[src/rtl/next_pc_ctrl.sv]
// Next-PC selection with a BOOT/RUN/HOLD controller and a one-entry pending-redirect buffer.
// Exception entry/return support is compiled in only when NEXT_PC_CTRL_EXC_EN is defined.
module next_pc_ctrl #(
  parameter logic [29:0] RESET_PC = 30'h0C00,
  parameter logic [29:0] EXC_VEC  = 30'h0C60
) (
  input  logic        clk,
  input  logic        rst_n,
  input  logic [29:0] pc_cur,
  input  logic        stall,
  input  logic        br_req,
  input  logic [29:0] br_target,
  input  logic        jmp_req,
  input  logic [29:0] jmp_target,
  input  logic        exc_req,
  input  logic        eret_req,
  output logic [29:0] next_pc,
  output logic        pc_en,
  output logic        flush,
  output logic        pend_vld,
  output logic [29:0] epc_out
);

  typedef enum logic [1:0] {
    BOOT = 2'd0,
    RUN  = 2'd1,
    HOLD = 2'd2
  } state_t;

  // Numeric order of the classes is the redirect priority.
  typedef enum logic [2:0] {
    CLS_SEQ  = 3'd0,
    CLS_BR   = 3'd1,
    CLS_JMP  = 3'd2,
    CLS_ERET = 3'd3,
    CLS_EXC  = 3'd4
  } cls_t;

  state_t      state, state_nxt;
  cls_t        req_cls, pend_cls;
  logic [29:0] req_tgt, pend_tgt, seq_pc;
  logic        exc_act, eret_act;
  logic        pend_wr, pend_clr, epc_wr;

`ifdef NEXT_PC_CTRL_EXC_EN
  assign exc_act  = exc_req;
  assign eret_act = eret_req;
`else
  assign exc_act  = 1'b0;
  assign eret_act = 1'b0;
  wire unused_exc = &{1'b0, exc_req, eret_req};
`endif

  assign seq_pc = pc_cur + 30'd1;

  // Highest-priority request presented this cycle.
  always_comb begin
    req_cls = CLS_SEQ;
    req_tgt = seq_pc;
    if (exc_act) begin
      req_cls = CLS_EXC;
      req_tgt = EXC_VEC;
    end else if (eret_act) begin
      req_cls = CLS_ERET;
      req_tgt = epc_out;
    end else if (jmp_req) begin
      req_cls = CLS_JMP;
      req_tgt = jmp_target;
    end else if (br_req) begin
      req_cls = CLS_BR;
      req_tgt = br_target;
    end
  end

  // NOTE: every output of this block gets a default first, so no path can infer a latch.
  always_comb begin
    state_nxt = state;
    next_pc   = seq_pc;
    pc_en     = 1'b0;
    flush     = 1'b0;
    pend_wr   = 1'b0;
    pend_clr  = 1'b0;
    epc_wr    = 1'b0;
    unique case (state)
      BOOT: begin
        next_pc   = RESET_PC;
        state_nxt = RUN;
      end
      RUN, HOLD: begin
        if (stall) begin
          next_pc = req_tgt;
          if (req_cls != CLS_SEQ) begin
            pend_wr   = !pend_vld || (req_cls >= pend_cls);
            epc_wr    = exc_act;
            state_nxt = HOLD;
          end
        end else begin
          state_nxt = RUN;
          pc_en     = 1'b1;
          epc_wr    = exc_act;
          pend_clr  = pend_vld;
          if (pend_vld && !(req_cls > pend_cls)) begin
            next_pc = pend_tgt;
            flush   = 1'b1;
          end else begin
            next_pc = req_tgt;
            flush   = (req_cls != CLS_SEQ);
          end
        end
      end
      default: state_nxt = BOOT;
    endcase
    // Reset is synchronous, but outputs show BOOT values for the whole time it is held.
    if (!rst_n) begin
      state_nxt = BOOT;
      next_pc   = RESET_PC;
      pc_en     = 1'b0;
      flush     = 1'b0;
      pend_wr   = 1'b0;
      pend_clr  = 1'b0;
      epc_wr    = 1'b0;
    end
  end

  // NOTE: sequential state uses non-blocking assignments so all registers update together.
  always_ff @(posedge clk) begin
    if (!rst_n) begin
      state    <= BOOT;
      pend_vld <= 1'b0;
      pend_cls <= CLS_SEQ;
      epc_out  <= '0;
    end else begin
      state <= state_nxt;
      if (pend_wr) begin
        pend_vld <= 1'b1;
        pend_cls <= req_cls;
      end else if (pend_clr) begin
        pend_vld <= 1'b0;
        pend_cls <= CLS_SEQ;
      end
      if (epc_wr) epc_out <= pc_cur;
    end
  end

  // NOTE: the target is pure data qualified by pend_vld, so it deliberately has no reset.
  always_ff @(posedge clk) begin
    if (pend_wr) pend_tgt <= req_tgt;
  end

endmodule

[config.mk]
export PLATFORM = asap7
export DESIGN_NAME = next_pc_ctrl
export DESIGN_NICKNAME = d
export VERILOG_FILES = /design/src/rtl/next_pc_ctrl.sv
export SDC_FILE = /design/constraint.sdc
export NUM_CORES = 1
export LEC_CHECK = 0
export BUFFER_PORTS_ARGS = -buffer_cell BUFx2_ASAP7_75t_R
export CORE_AREA = 1 1 12 12.2
export CORNER = TC
export CTS_BUF_LIST = BUFx16f_ASAP7_75t_R
export DETAILED_ROUTE_END_ITERATION = 8
export DIE_AREA = 0 0 13 13.2
export HOLD_SLACK_MARGIN = 12.0
export PLACE_DENSITY = 0.85
export REMOVE_ABC_BUFFERS = 1
export SYNTH_ARGS = -nofsm -noshare
export SYNTH_HDL_FRONTEND = slang
export SYNTH_SLANG_ARGS = --single-unit
[constraint.sdc]
# times in ps, capacitances in fF
create_clock -name clk -period 600 [get_ports clk]
set_input_delay 120 -clock clk [delete_from_list [all_inputs] [get_ports clk]]
set_output_delay 120 -clock clk [all_outputs]
set_load 2 [all_outputs]
[asap7_excerpts/config.mk]
# Some lines of asap7/config.mk
# The design's config.mk overrides what is set with ?=.
export DONT_USE_CELLS          = *x1p*_ASAP7* *xp*_ASAP7*
export DONT_USE_CELLS          += SDF* ICG*
export IO_PLACER_H             ?= M4
export IO_PLACER_V             ?= M5
export MIN_ROUTING_LAYER       ?= M2
export MIN_CLK_ROUTING_LAYER   ?= M4
export MAX_ROUTING_LAYER       ?= M7
[asap7_excerpts/tech.lef]
# Some lines of asap7/lef/asap7_tech_1x_201209.lef
LAYER M2
  TYPE ROUTING ;
  DIRECTION HORIZONTAL ;
  WIDTH 0.018 ;
  PITCH 0.045 0.036 ;
END M2
LAYER M3
  TYPE ROUTING ;
  DIRECTION VERTICAL ;
  PITCH 0.036 ;
  WIDTH 0.018 ;
END M3
LAYER M4
  TYPE ROUTING ;
  DIRECTION HORIZONTAL ;
  PITCH 0.048 ;
  WIDTH 0.024 ;
END M4
LAYER M5
  TYPE ROUTING ;
  DIRECTION VERTICAL ;
  PITCH 0.048 ;
  WIDTH 0.024 ;
END M5
LAYER M6
  TYPE ROUTING ;
  DIRECTION HORIZONTAL ;
  PITCH 0.064 ;
  WIDTH 0.032 ;
END M6
LAYER M7
  TYPE ROUTING ;
  DIRECTION VERTICAL ;
  PITCH 0.064 ;
  WIDTH 0.032 ;
  TYPE ROUTING ;
  DIRECTION VERTICAL ;
END M7
# Some lines of asap7/lef/asap7sc7p5t_28_R_1x_220121a.lef
SITE asap7sc7p5t
  CLASS CORE ;
  SIZE 0.054 BY 0.270 ;
END asap7sc7p5t
[asap7_excerpts/setRC.tcl]
# Some lines of asap7/setRC.tcl
# kohm/um and fF/um, for estimates until the routed wires are extracted.
set_layer_rc -layer M2 -resistance 4.62311E-02 -capacitance 1.84542E-01
set_layer_rc -layer M3 -resistance 3.63251E-02 -capacitance 1.53955E-01
set_layer_rc -layer M4 -resistance 2.03083E-02 -capacitance 1.89434E-01
set_layer_rc -layer M5 -resistance 1.93005E-02 -capacitance 1.71593E-01
set_layer_rc -layer M6 -resistance 1.18619E-02 -capacitance 1.76146E-01
set_layer_rc -layer M7 -resistance 1.25311E-02 -capacitance 1.47030E-01
set_wire_rc -signal -resistance 3.23151E-02 -capacitance 1.73323E-01
set_wire_rc -clock -resistance 5.13971E-02 -capacitance 1.44549E-01
[asap7_excerpts/cells.lib]
/* An excerpt, not the whole library; the values are those that the flow read. It holds, for a
   selection of cell families, the type with the most total area after synthesis (run 1). It also
   covers part of the worst setup path after layout (run 1). Some of that path's arcs have their
   delay table, with only the index points near the path's slews and loads. Where several tables fit
   an arc's edges, the slowest sets its delay; tables that set no delay on this path are left out.
   The other tables are samples, cut to their first index points. Units and nominal conditions, the
   same in each file, are given once. Everything else is left out. */
/* asap7/lib/NLDM/asap7sc7p5t_AO_RVT_TT_nldm_211120.lib.gz */
library (asap7sc7p5t_AO_RVT_TT_nldm_211120) {
  delay_model : table_lookup;
  capacitive_load_unit (1,ff);
  leakage_power_unit : "1pW";
  time_unit : "1ps";
  voltage_unit : "1V";
  nom_temperature : 25;
  nom_voltage : 0.7;
  operating_conditions (PVT_0P7V_25C) {
    process : 1;
    temperature : 25;
    voltage : 0.7;
  }
  lu_table_template (delay_template_7x7_x1) {
    variable_1 : input_net_transition;
    variable_2 : total_output_net_capacitance;
  }
  cell (AO221x1_ASAP7_75t_R) {
    area : 0.1458;
    leakage_power () {
      value : 116.07;
    }
    pin (Y) {
      direction : output;
      function : "(A1 * A2) + (B1 * B2) + (C)";
    }
    pin (A1) {
      direction : input;
      capacitance : 0.47191;
      rise_capacitance : 0.464921;
      fall_capacitance : 0.47191;
    }
    pin (A2) {
      direction : input;
      capacitance : 0.437606;
      rise_capacitance : 0.435392;
      fall_capacitance : 0.437606;
    }
    pin (B1) {
      direction : input;
      capacitance : 0.517836;
      rise_capacitance : 0.517645;
      fall_capacitance : 0.517836;
    }
    pin (B2) {
      direction : input;
      capacitance : 0.484954;
      rise_capacitance : 0.484954;
      fall_capacitance : 0.479405;
    }
    pin (C) {
      direction : input;
      capacitance : 0.481658;
      rise_capacitance : 0.475252;
      fall_capacitance : 0.481658;
    }
  }
  cell (AO22x1_ASAP7_75t_R) {
    area : 0.13122;
    pin (Y) {
      direction : output;
      function : "(A1 * A2) + (B1 * B2)";
      timing () {
        related_pin : "B1";
        timing_sense : positive_unate;
        timing_type : combinational;
        when : "(!A1 * A2 * B2)";
        cell_fall (delay_template_7x7_x1) {
          index_1 ("40, 80, 160");
          index_2 ("1.44, 2.88, 5.76");
          values ( \
            "38.9376, 44.5293, 54.5257", \
            "48.4855, 54.3224, 64.4016", \
            "61.7318, 67.4731, 77.948" \
          );
        }
      }
    }
    pin (A1) {
      direction : input;
      capacitance : 0.373286;
      rise_capacitance : 0.373286;
      fall_capacitance : 0.372736;
    }
    pin (A2) {
      direction : input;
      capacitance : 0.408576;
      rise_capacitance : 0.404259;
      fall_capacitance : 0.408576;
    }
    pin (B1) {
      direction : input;
      capacitance : 0.396932;
      rise_capacitance : 0.396932;
      fall_capacitance : 0.391589;
    }
    pin (B2) {
      direction : input;
      capacitance : 0.423442;
      rise_capacitance : 0.423442;
      fall_capacitance : 0.423239;
    }
  }
}
/* asap7/lib/NLDM/asap7sc7p5t_INVBUF_RVT_TT_nldm_220122.lib.gz */
library (asap7sc7p5t_INVBUF_RVT_TT_nldm_211120) {
  lu_table_template (delay_template_7x7_x1) {
    variable_1 : input_net_transition;
    variable_2 : total_output_net_capacitance;
  }
  cell (BUFx2_ASAP7_75t_R) {
    area : 0.0729;
    leakage_power () {
      value : 136.426;
    }
    pin (Y) {
      direction : output;
      function : "A";
      timing () {
        related_pin : "A";
        timing_sense : positive_unate;
        timing_type : combinational;
        cell_fall (delay_template_7x7_x1) {
          index_1 ("5, 10, 20");
          index_2 ("1.44, 2.88");
          values ( \
            "18.469, 21.5177", \
            "20.1543, 23.2247", \
            "23.8343, 26.8191" \
          );
        }
      }
    }
    pin (A) {
      direction : input;
      capacitance : 0.534279;
      rise_capacitance : 0.534279;
      fall_capacitance : 0.53423;
    }
  }
  cell (INVx1_ASAP7_75t_R) {
    area : 0.04374;
    pin (Y) {
      direction : output;
      function : "!A";
      timing () {
        related_pin : "A";
        timing_sense : negative_unate;
        timing_type : combinational;
        cell_fall (delay_template_7x7_x1) {
          index_1 ("20, 40");
          index_2 ("5.76, 11.52");
          values ( \
            "27.697, 46.399", \
            "35.049, 53.655" \
          );
        }
      }
    }
    pin (A) {
      direction : input;
      capacitance : 0.619928;
      rise_capacitance : 0.619928;
      fall_capacitance : 0.619647;
    }
  }
}
/* asap7/lib/NLDM/asap7sc7p5t_OA_RVT_TT_nldm_211120.lib.gz */
library (asap7sc7p5t_OA_RVT_TT_nldm_211120) {
  power_lut_template (power_template_7x7_x1) {
    variable_1 : input_transition_time;
    variable_2 : total_output_net_capacitance;
  }
  cell (OA21x2_ASAP7_75t_R) {
    area : 0.10206;
    leakage_power () {
      value : 177.822;
    }
    pin (Y) {
      direction : output;
      function : "(A1 * B) + (A2 * B)";
      internal_power () {
        related_pin : "B";
        when : "(!A1 * A2)";
        rise_power (power_template_7x7_x1) {
          index_1 ("5, 10");
          index_2 ("1.44, 2.88");
          values ( \
            "0.171632, 0.179926", \
            "0.167973, 0.176017" \
          );
        }
      }
    }
    pin (A1) {
      direction : input;
      capacitance : 0.554684;
      rise_capacitance : 0.547145;
      fall_capacitance : 0.554684;
    }
    pin (A2) {
      direction : input;
      capacitance : 0.584891;
      rise_capacitance : 0.583924;
      fall_capacitance : 0.584891;
    }
    pin (B) {
      direction : input;
      capacitance : 0.572654;
      rise_capacitance : 0.572654;
      fall_capacitance : 0.565111;
    }
  }
}
/* asap7/lib/NLDM/asap7sc7p5t_SEQ_RVT_TT_nldm_220123.lib */
library (asap7sc7p5t_SEQ_RVT_TT_nldm_220123) {
  power_lut_template (passive_power_template_7x1) {
    variable_1 : input_transition_time;
  }
  cell (DFFHQNx1_ASAP7_75t_R) {
    area : 0.2916;
    leakage_power () {
      value : 229.737;
    }
    pin (QN) {
      direction : output;
      function : "IQN";
    }
    pin (CLK) {
      direction : input;
      capacitance : 0.474736;
      rise_capacitance : 0.474467;
      fall_capacitance : 0.474736;
      internal_power () {
        when : "(!D * !QN)";
        fall_power (passive_power_template_7x1) {
          index_1 ("5, 10, 20");
          values ( \
            "0.573837, 0.570405, 0.564506" \
          );
        }
      }
    }
    pin (D) {
      direction : input;
      capacitance : 0.558822;
      rise_capacitance : 0.558822;
      fall_capacitance : 0.555706;
    }
    ff (IQN,IQNN) {
      clocked_on : "CLK";
      next_state : "!D";
    }
  }
}
/* asap7/lib/NLDM/asap7sc7p5t_SIMPLE_RVT_TT_nldm_211120.lib.gz */
library (asap7sc7p5t_SIMPLE_RVT_TT_nldm_211120) {
  lu_table_template (delay_template_7x7_x1) {
    variable_1 : input_net_transition;
    variable_2 : total_output_net_capacitance;
  }
  cell (AND2x2_ASAP7_75t_R) {
    area : 0.08748;
    pin (Y) {
      direction : output;
      function : "(A * B)";
      timing () {
        related_pin : "B";
        timing_sense : positive_unate;
        timing_type : combinational;
        cell_fall (delay_template_7x7_x1) {
          index_1 ("40, 80");
          index_2 ("11.52, 23.04, 46.08");
          values ( \
            "49.0644, 67.8802, 105.382", \
            "58.8166, 77.7734, 115.191" \
          );
        }
      }
    }
    pin (A) {
      direction : input;
      capacitance : 0.483326;
      rise_capacitance : 0.483326;
      fall_capacitance : 0.470103;
    }
    pin (B) {
      direction : input;
      capacitance : 0.526322;
      rise_capacitance : 0.526025;
      fall_capacitance : 0.526322;
    }
  }
}
Word-level counts from Yosys, hierarchy flattened:

Index checks and enable logic that the tools add are counted.

* register bits: 36
* word-level logic and storage cells: 47
* output and inout bits: 63

* add/subtract/negate cells: 1
* equality and inequality tests: 3
* multiplexer cells: 29
* order comparisons: 2
* reductions and logical operators: 8

Operators with widths (count)
* $mux 30: 5
* $pmux 30 s2: 1
* $add 30x1->30 const B: 1
* $mux 1: 17
* $mux 2: 3
* $mux 3: 2
* $pmux 2 s2: 1
* $ge 3x3->1: 1
* $gt 3x3->1: 1
* $ne 3x3->1 const B: 1
* $reduce_bool 3->1: 1
* $eq 2x1->1 const B: 1
* $eq 2x2->1 const B: 1
* $logic_not 1->1: 2
* $logic_not 2->1: 1
* $reduce_bool 2->1: 1
* $reduce_or 2->1: 1
* $logic_and 1x1->1: 1
* $logic_or 1x1->1: 1

Logic depth before layout (Yosys ltp):

Gate-level depths: netlist (run 1).

* word-level depth: 9
* gate-level depth with buffers: 7

Worst setup path before layout (run 1):

No wires, ideal clock.

* path type: in2out
* from: in pc_cur[4]
* to: out next_pc[29]
* data required time: 480.0 ps
* slack: 144.0 ps
* arrival: 336.0 ps
* stages on the path: 6
* path through: AND5x2 > AND5x2 > AND4x2 > XOR2x1 > AO211x2 > AO32x2

* word-level cells in the longest chain between the ends: 7

RTL lines
* start, declared: line 9 `input logic [29:0] pc_cur,`
* $add 30x1->30 *: line 54 `assign seq_pc = pc_cur + 30'd1;`
* $mux 30: line 69 `end else if (br_req) begin`
* $mux 30: line 66 `end else if (jmp_req) begin`
* $mux 30: line 102 `if (pend_vld && !(req_cls > pend_cls)) begin`
* $mux 30: line 90 `if (stall) begin`
* $pmux 30 s2 *: line 84 `unique case (state)`
* $mux 30 *: line 114 `if (!rst_n) begin`
* end, declared: line 17 `output logic [29:0] next_pc,`

Mark *: on every way between the ends. The rest lies on a longest branch, timed or not.

Worst setup path in the final report (run 1):

* from: in jmp_req
* to: out next_pc[2]

* word-level cells in the longest chain between the ends: 8

RTL lines
* start, declared: line 13 `input logic jmp_req,`
* $mux 2: line 66
* $gt 3x3->1: line 102
* $logic_not 1->1: line 102
* $logic_and 1x1->1: line 102
* $mux 30: line 102
* $mux 30 *: line 90
* $pmux 30 s2 *: line 84
* $mux 30 *: line 114

Marks and branches as above.

The excerpt's cells in the synthesized netlist (run 1):

Instances and area
* DFFHQNx1: count 35, area 10.206 um^2
* OA21x2: count 52, area 5.307 um^2
* BUFx2: count 56, area 4.082 um^2
* AO221x1: count 24, area 3.499 um^2
* AND2x2: count 20, area 1.750 um^2
* AO22x1: count 11, area 1.443 um^2
* INVx1: count 30, area 1.312 um^2
* types not in the excerpt (27): count 228, area 24.946 um^2
* total: count 456, area 52.546 um^2

Worst setup path after layout (run 1), arc by arc:

Extracted parasitics: loads include the wires, and delays are computed at the effective capacitance, not at the whole load.

* path type: in2out
* input arrival: 120.0 ps

Arcs
* BUFx2: pins A -> Y, edge in and out rise -> rise, wire delay to the input 0.0 ps, input transition 0.1 ps, output load 6.04 fF, cell delay 24.3 ps
* INVx1: pins A -> Y, edge in and out rise -> fall, wire delay to the input 2.3 ps, input transition 32.8 ps, output load 5.78 fF, cell delay 32.2 ps
* AND2x2: pins B -> Y, edge in and out fall -> fall, wire delay to the input 0.3 ps, input transition 45.7 ps, output load 18.79 fF, cell delay 59.4 ps
* AO22x1: pins B1 -> Y, edge in and out fall -> fall, wire delay to the input 5.4 ps, input transition 76.2 ps, output load 1.67 fF, cell delay 48.4 ps
* OR3x1: pins C -> Y, edge in and out fall -> fall, wire delay to the input 0.3 ps, input transition 19.2 ps, output load 0.54 fF, cell delay 30.1 ps
* OA211x2: pins B -> Y, edge in and out fall -> fall, wire delay to the input 0.1 ps, input transition 10.7 ps, output load 0.57 fF, cell delay 34.6 ps
* OA21x2: pins A1 -> Y, edge in and out fall -> fall, wire delay to the input 0.0 ps, input transition 13.1 ps, output load 0.61 fF, cell delay 23.9 ps
* BUFx2: pins A -> Y, edge in and out fall -> fall, wire delay to the input 0.0 ps, input transition 9.0 ps, output load 2.38 fF, cell delay 21.7 ps

* arrival: 403.5 ps
* data required time: 480.0 ps
* slack: 76.5 ps

==> results of run 1 <==
-- cells in the mapped netlist (2+ instances only) --
| cell type | instances | share of area |
|---|---|---|
| AND2x2 | 20 | 0.033 |
| OR3x1 | 10 | 0.017 |
| AO32x1 | 15 | 0.033 |
| AND5x2 | 2 | 0.011 |
| AO222x2 | 2 | 0.0067 |
| AOI21x1 | 9 | 0.020 |
| INVx1 | 30 | 0.025 |
| OA211x2 | 12 | 0.027 |
| OA21x2 | 52 | 0.10 |
| AND5x1 | 8 | 0.018 |
| AND4x1 | 12 | 0.023 |
| XNOR2x2 | 7 | 0.021 |
| AOI211x1 | 2 | 0.0067 |
| OR2x2 | 8 | 0.013 |
| DFFHQNx1 | 35 | 0.19 |
| NAND2x1 | 37 | 0.062 |
| AOI22x1 | 2 | 0.0055 |
| BUFx3 | 4 | 0.0067 |
| AND4x2 | 2 | 0.0044 |
| OAI21x1 | 3 | 0.0067 |
| AO21x1 | 35 | 0.058 |
| AO22x1 | 11 | 0.027 |
| BUFx2 | 56 | 0.078 |
| AO221x1 | 24 | 0.067 |
| NOR2x1 | 6 | 0.010 |
| XOR2x1 | 2 | 0.0067 |
| AND3x1 | 23 | 0.038 |
| XOR2x2 | 21 | 0.064 |
-- metal layers --
layer	global-route usage	part of all wire	vias to the layer above
M7	0	0	-
M6	0	0	0
M5	0.0448	0.068	0
M4	0.0422	0.14	106
M3	0.195	0.47	440
M2	0.211	0.33	2526
M1	-	-	1839
-- kinds of logic (layout without fill, tap and decap cells) --
group | after synthesis | in the layout | synth area share
XOR/XNOR | 30 | 30 | 0.0921
buffers and inverters | 90 | 172 | 0.109
other | 1 | 30 | 0.000832
AO/OA/AOI/OAI | 169 | 169 | 0.366
flip-flops | 35 | 35 | 0.194
AND/OR/NAND/NOR | 131 | 131 | 0.238
-- critical path, stage by stage --
cell,delay (ps)
BUFx2,24
INVx1,32
AND2x2,59
AO22x1,48
OR3x1,30
OA211x2,35
OA21x2,24
BUFx2,22
-- path summary, 6_finish.rpt --
kind,startpoint,endpoint,slack [ps]
worst max register to register,state[0],pend_tgt[9],221
worst min register to register,pend_tgt[6],pend_tgt[6],56
worst min-delay path,pend_tgt[6],pend_tgt[6],56
worst max-delay path,jmp_req,next_pc[2],77
-- report_power, final --
| group | switching, mW | internal (mW) | total [mW] |
|---|---|---|---|
| clock network | 0.0316 | 0.0587 | 0.0903 |
| registers | 0.0127 | 0.102 | 0.114 |
| logic | 0.0488 | 0.0572 | 0.106 |
-- final cells by class --
type | instances | area (µm²) | share of cell area
clock buffers | 5 | 1.60 | 0.0252
clock inverters | 3 | 0.175 | 0.00275
multi-input cells | 330 | 36.6 | 0.575
tie cells | 30 | 1.31 | 0.0207
repair buffers | 134 | 9.99 | 0.157
well taps | 82 | 2.39 | 0.0376
flip-flops and latches | 35 | 10.2 | 0.161
inverters | 30 | 1.31 | 0.0207
-- state kept, by name, summed over array words and instances (netlist names) --
| name | count |
|---|---|
| pend_vld | 1 |
| pend_tgt | 30 |
| state | 2 |
| pend_cls | 2 |
-- cells in the final DEF (no fill, tap or decap), drive strengths merged --
master,count
OAI21,3
AO22,11
OA211,12
AND5,10
NOR2,6
NAND2,37
AO221,24
XNOR2,7
XOR2,23
AOI22,2
INV,33
TIELO,30
NOR3,1
BUF,139
AO211,1
AOI21,9
OR3,10
OR2,8
NAND3,1
OA21,52
AO222,2
AND4,14
AO21,35
AND3,24
DFFHQN,35
AND2,20
AOI211,2
AO32,16
-- through the flow --
stage | std cells | hold slack, ps | worst slack (ps) | area, µm²
floorplan | 425 | 53.7 | 62.3 | 49.4
global placement | 641 | 54.7 | 80.6 | 61.8
detailed placement | 641 | 55.6 | 80.1 | 61.8
CTS | 649 | 55.8 | 80.6 | 63.5
global route | 649 | 57.0 | 65.7 | 63.5
finish | 649 | 56.0 | 76.5 | 63.5
==> flow_summary.ini, run 1 <==
[run_status]
outcome = finished clean

[synthesis]
postSynthCellCount = 456
yosysSeqAreaShare = 0.194
synth_cell_types = 34
avgSynthCellArea_um2 = 0.115
ys_ff_latch = 35
synthArstFlopShare = 0
syn_area_um2 = 52.5
ys_warn_count = 1
synthFlopType = DFFHQNx1

[floorplan]
initial_core_util = 0.433
die_area_um2 = 172
rows = 41
die_height_um = 13.2
coreArea_um2 = 121
num_io_pins = 160
die_x_um = 13

[final_layout]
num-nets-final = 663
drive_above_1_share = 0.478
n_fill_cell = 633
antenna_cells = 0
final_util = 0.524
syn_to_final_growth_pct = 20.9

[power]
power.leakage_nw = 53.2
power_mw = 0.311
p_per_area_nw_per_um2 = 4890
vdd_drop_max_v = 0.00230

[global_route]
grt_overflow = 0
grt_max_degree = 44
grtUsageTotal = 0.100
grt_pass1_vias = 4820
grt_pass1_wl_um = 2240

[detailed_routing]
dr.pass1.iters = 4
ant_nets = 0
vias_per_cell = 7.57
wl_m2_um = 472
wl_um = 1450
wl_m3_um = 677
drc = 0
wl_m4_um = 199
vias = 4911
drt_iter0_markers = 170
routedWlPerCell_um = 2.23

[timing]
fin_crit_ps = 523
rsz0062_at_grt = no
slew_violations = 0
slew_headroom = 0.619
tns_ps = 0
fin_crit_sh = 0.872
hold_viol = 0
clock.fmax_ghz = 1.91
skew_ps = 2.10
setup_viol = 0
tightest_slew_ps = 122

[cts]
cts_root_buffer = BUFx16f
cts_made_buffers = 5
clk_latency_ps = 40
cts_tree = done
cts_sinks = 35
hold_buffers = 0
cts.repair.resized = 0
cts_setup_buffers = 0
htreeDepth = 2
clockBufferDepth = 2
clk_pin_slew_ps = 11

[job]
cap_viol_max_count = 0

[worst_setup_path]
worstSetupEndpointType = output pin
cp.arrival_ps = 403
worstSetupStartpointType = input pin
required_ps = 480
critical_path_class = in2out
crit_fanout = 25
r2r_cells = 6

[placed_design]
post-dp-hpwl_um = 1110
gp_congestion = 0.557
port_buffers = 127

[min_path]
worstHoldPathType = reg2reg
hold_depth = 1
Note: power is estimated with default switching activity, not from simulation.
==> inputs of run 2 (changes only) <==
--- a/config.mk
+++ b/config.mk
@@ -11,9 +11,9 @@
 export CTS_BUF_LIST = BUFx16f_ASAP7_75t_R
 export DETAILED_ROUTE_END_ITERATION = 8
 export DIE_AREA = 0 0 13 13.2
-export HOLD_SLACK_MARGIN = 12.0
+export HOLD_SLACK_MARGIN = 8.0
 export PLACE_DENSITY = 0.85
-export REMOVE_ABC_BUFFERS = 1
+export RECOVER_POWER = 50
 export SYNTH_ARGS = -nofsm -noshare
 export SYNTH_HDL_FRONTEND = slang
 export SYNTH_SLANG_ARGS = --single-unit
==> run 2 against run 1 <==
Against the previous run: utilization down 0.14 points; cell area decreased by 0.28%; global-route usage down 0.27 points; largest cell class unchanged.
==> flow_summary.ini, run 2 (synthesized netlist as in run 1, its figures left out) <==
[global_route]
grt_pass1_wl_um = 2200
use_m3 = 0.196
grtUsageTotal = 0.0977
grt_use_m4 = 0.0417
use_m2 = 0.201
grt_overflow = 0
grt_max_degree = 33
grt-busiest-layer = M2
grt_pass1_vias = 4821

[final_layout]
drive_above_1_share = 0.475
layout_common_cells = 130 x BUFx2, 52 x OA21x2, 37 x NAND2x1, 35 x AO21x1, 35 x DFFHQNx1
num-nets-final = 662
top_register = pend_tgt
reg.largest.list = pend_tgt x30, pend_cls x2, state x2
largest_reg_flops = 30
antenna_cells = 0
syn_to_final_growth_pct = 20.6
final_common_cell = BUFx2

[detailed_routing]
wl_um = 1420
vias = 4900
ant_nets = 0
drt_iter0_markers = 168
drc = 0
dr.pass1.iters = 4
routedWlPerCell_um = 2.19
vias_per_cell = 7.56

[placed_design]
place_ws_ps = 44.6
gp_congestion = 0.554
port_buffers = 127
post-dp-hpwl_um = 1100

[timing]
tns_ps = 0
fin_crit_sh = 0.932
rsz0062_at_grt = no
skew_ps = 1.81
tightest_slew_ps = 138
setup_slack_ps = 41.1
slew_headroom = 0.569
hold_viol = 0
setup_viol = 0
fin_crit_ps = 559
slew_violations = 0
clock.fmax_ghz = 1.79

[worst_setup_path]
required_ps = 480
worstSetupEndpointType = output pin
critical_path_class = in2out
path_cells = BUFx2 > BUFx2 > NOR2x1 > BUFx2 > AO21x1 > AO32x1 > BUFx2
critPathMostFrequentCell = BUFx2
max_stage_delay_ps = 68
critical-path-slowest-cell = BUFx2
crit_fanout = 27
cp.arrival_ps = 439
worstSetupStartpointType = input pin

[power]
clkPwrFrac = 0.293
p_sw_mw = 0.0931
swShare = 0.300
seqPwrFrac = 0.367
p_per_area_nw_per_um2 = 4900
vdd_drop_max_v = 0.00207
comb_power_share = 0.340
power.leakage_nw = 52.7
intPower_mw = 0.218

[floorplan]
num_io_pins = 160
die_area_um2 = 172
die_height_um = 13.2
rows = 41
coreArea_um2 = 121
die_x_um = 13
initial_core_util = 0.433

[cts]
hold_buffers = 0
clockBufferDepth = 2
cts_tree = done
cts_made_buffers = 5
cts.repair.resized = 0
htreeDepth = 2
cts_root_buffer = BUFx16f
clk_pin_slew_ps = 11
cts_setup_buffers = 0
clk_latency_ps = 40
cts_sinks = 35

[job]
cap_viol_max_count = 0

[min_path]
worstHoldPathType = reg2reg

[run_status]
outcome = finished clean
run 2: metrics by stage:
stage	hold slack (ps)	area [µm²]	total power, mW	util	cells
final	55.2	63.4	0.311	0.522	648
after global placement	54.7	61.7	0.219	0.508	640
after floorplan	53.7	53.8	0.198	-	485
after detailed placement	55.2	61.7	0.221	0.508	640
after CTS	55.4	63.5	0.311	0.523	648
after global routing	58.4	63.4	0.319	0.522	648
run 2: per-layer routing:
metal | wire, µm | part of all wire
M3 | 663 | 0.47
M4 | 209 | 0.15
M2 | 459 | 0.32
M6 | 0 | 0
M7 | 0 | 0
M5 | 86 | 0.061
run 2: power by group through the flow:
stage | Clock (mW) | Sequential (mW) | Combinational (mW)
global placement | 0 | 0.115 | 0.103
finish | 0.0911 | 0.114 | 0.106
floorplan | 0 | 0.114 | 0.0842
global route | 0.0935 | 0.115 | 0.110
detailed placement | 0 | 0.116 | 0.105
CTS | 0.0908 | 0.114 | 0.106
run 2: worst max-delay path: cells and delay by family:
family	cells	cell delay, ps
buffers and inverters	4	185
AO/OA/AOI/OAI	2	59
AND/OR/NAND/NOR	1	67
run 2: layout make-up:
type	instances	area, µm²
timing repair buffer	133	9.80
clock inverter	3	0.190
tie	30	1.31
multi-input combinational	330	36.6
sequential	35	10.2
tap	82	2.39
clock buffer	5	1.60
fill	668	58.0
inverter	30	1.31
run 2: final timing paths:
check,slack [ps],end,from,depth (start not counted)
hold / removal,55,pend_tgt[6],pend_tgt[6],1
hold reg to reg,55,pend_tgt[6],pend_tgt[6],1
setup / recovery,41,next_pc[15],jmp_req,7
setup reg to reg,180,pend_tgt[6],state[0],6
==> inputs of run 3 (changes only) <==
--- a/config.mk
+++ b/config.mk
@@ -13,7 +13,6 @@
 export DIE_AREA = 0 0 13 13.2
 export HOLD_SLACK_MARGIN = 8.0
 export PLACE_DENSITY = 0.85
-export RECOVER_POWER = 50
 export SYNTH_ARGS = -nofsm -noshare
 export SYNTH_HDL_FRONTEND = slang
 export SYNTH_SLANG_ARGS = --single-unit
==> run 3 against run 2 <==
Against the previous run: highest routed layer unchanged; sequential power hardly changed; clock skew grew 0.074 ps; utilization is 0.084 points higher; sequential cell count did not move; setup slack improved by 2.5 ps; clock power about the same; register-to-register slack better by 43 ps; count of clock-buffer cells in the layout did not move; critical path depth is 1 higher; cell area increased by 0.16%.
==> flow_summary.ini, run 3 (synthesized netlist as in run 1, its figures left out) <==
[worst_setup_path]
critical-path-slowest-cell = AND2x2
r2r_cells = 6
cp.arrival_ps = 436
worst-r2r-setup-slack_ps = 223
r2r-end = pend_tgt[1]
path_cells = BUFx2 > INVx1 > AND2x2 > BUFx3 > AO22x1 > AO211x2 > AO32x2 > BUFx2
max_stage_delay_ps = 60
crit_fanout = 24
critical_path_class = in2out
r2r-start = state[0]
required_ps = 480
worstSetupEndpointType = output pin
critPathMostFrequentCell = BUFx2
worstSetupStartpointType = input pin

[cts]
clockBufferDepth = 2
cts_setup_buffers = 0
cts_root_buffer = BUFx16f
cts.repair.resized = 0
cts_tree = done
cts_made_buffers = 5
hold_buffers = 0
clk_pin_slew_ps = 11
htreeDepth = 2
clk_latency_ps = 40
cts_sinks = 35

[final_layout]
layout_common_cells = 127 x BUFx2, 52 x OA21x2, 37 x NAND2x1, 35 x AO21x1, 35 x DFFHQNx1
final_common_cell = BUFx2
multiInputGateArea_um2 = 36.6
design_area_um2 = 63.5
regArea_um2 = 10.2
n_fill_cell = 669
reg.largest.list = pend_tgt x30, pend_cls x2, state x2
final_cells = 648
antenna_cells = 0
largest_reg_flops = 30
top_register = pend_tgt
drive_above_1_share = 0.475
num-nets-final = 662
syn_to_final_growth_pct = 20.8

[power]
power.leakage_nw = 53.0
vdd_drop_max_v = 0.00207
p_per_area_nw_per_um2 = 4900

[placed_design]
place_inst = 640
post-dp-hpwl_um = 1100
port_buffers = 127
gp_congestion = 0.554
placedInstanceArea_um2 = 61.7

[timing]
tns_ps = 0
tightest_slew_ps = 119
slew_headroom = 0.628
fin_crit_ps = 556
hold_viol = 0
fin_crit_sh = 0.927
slew_violations = 0
skew_ps = 1.89
clock.fmax_ghz = 1.80
rsz0062_at_grt = no
setup_viol = 0

[floorplan]
die_area_um2 = 172
initial_core_util = 0.433
num_io_pins = 160
coreArea_um2 = 121
die_x_um = 13
rows = 41
die_height_um = 13.2

[min_path]
worstHoldPathType = reg2reg
min_to = pend_tgt[6]
hold_depth = 1
min_from = pend_tgt[6]

[detailed_routing]
vias = 4926
wl_um = 1420
ant_nets = 0
drt_iter0_markers = 168
vias_per_cell = 7.60
routedWlPerCell_um = 2.20
drc = 0
dr.pass1.iters = 4

[global_route]
grt_pass1_wl_um = 2200
grt_pass1_vias = 4821
grtUsageTotal = 0.0977
grt_max_degree = 33
grt_overflow = 0

[job]
cap_viol_max_count = 0

[run_status]
outcome = finished clean
-- run 3: changes by cell type in the layout (fill, tap and decap cells not counted) --
| cell | before | now |
|---|---|---|
| BUFx2 | 130 | 127 |
| BUFx3 | 2 | 4 |
| BUFx6f | 1 | 2 |
-- run 3: critical path, delay by kind of cell --
kind,cells,cell delay [ps]
buffers and inverters,4,155
AO/OA/AOI/OAI,3,94
AND/OR/NAND/NOR,1,60
-- run 3: worst max-delay path by stage --
stage	slack (ps)	start	end	cells past startpoint
floorplan	144	pc_cur[4]	next_pc[29]	6
global placement	50	jmp_req	next_pc[29]	8
detailed placement	45	jmp_req	next_pc[29]	8
CTS	45	jmp_req	next_pc[29]	8
global route	29	jmp_req	next_pc[29]	8
finish	44	jmp_req	next_pc[29]	8
-- run 3: routing by layer --
| metal | up-vias | global-route usage | routed length, µm |
|---|---|---|---|
| M2 | 2530 | 0.201 | 476 |
| M4 | 102 | 0.0417 | 196 |
| M1 | 1838 | - | - |
| M7 | - | 0 | 0 |
| M6 | 0 | 0 | 0 |
| M3 | 456 | 0.196 | 667 |
| M5 | 0 | 0.0389 | 83 |
-- run 3: layout make-up --
class	instances	area share
clock buffers	5	0.0253
inverters	30	0.0207
flip-flops and latches	35	0.161
multi-input cells	330	0.576
tie cells	30	0.0207
well taps	82	0.0377
clock inverters	3	0.00299
repair buffers	133	0.156
-- run 3: power by group --
part,switching [mW],internal (mW)
registers,0.0126,0.102
clock network,0.0320,0.0591
logic,0.0487,0.0572
total,0.0932,0.218
-- run 3: through the flow --
stage / utilization / hold WS, ps / power [mW] / worst slack, ps
floorplan: - / 53.7 / 0.198 / 144
global placement: 0.508 / 54.7 / 0.219 / 49.6
detailed placement: 0.508 / 55.2 / 0.221 / 44.6
CTS: 0.523 / 55.4 / 0.311 / 45.1
global route: 0.523 / 58.4 / 0.319 / 29.5
finish: 0.523 / 55.2 / 0.311 / 43.6
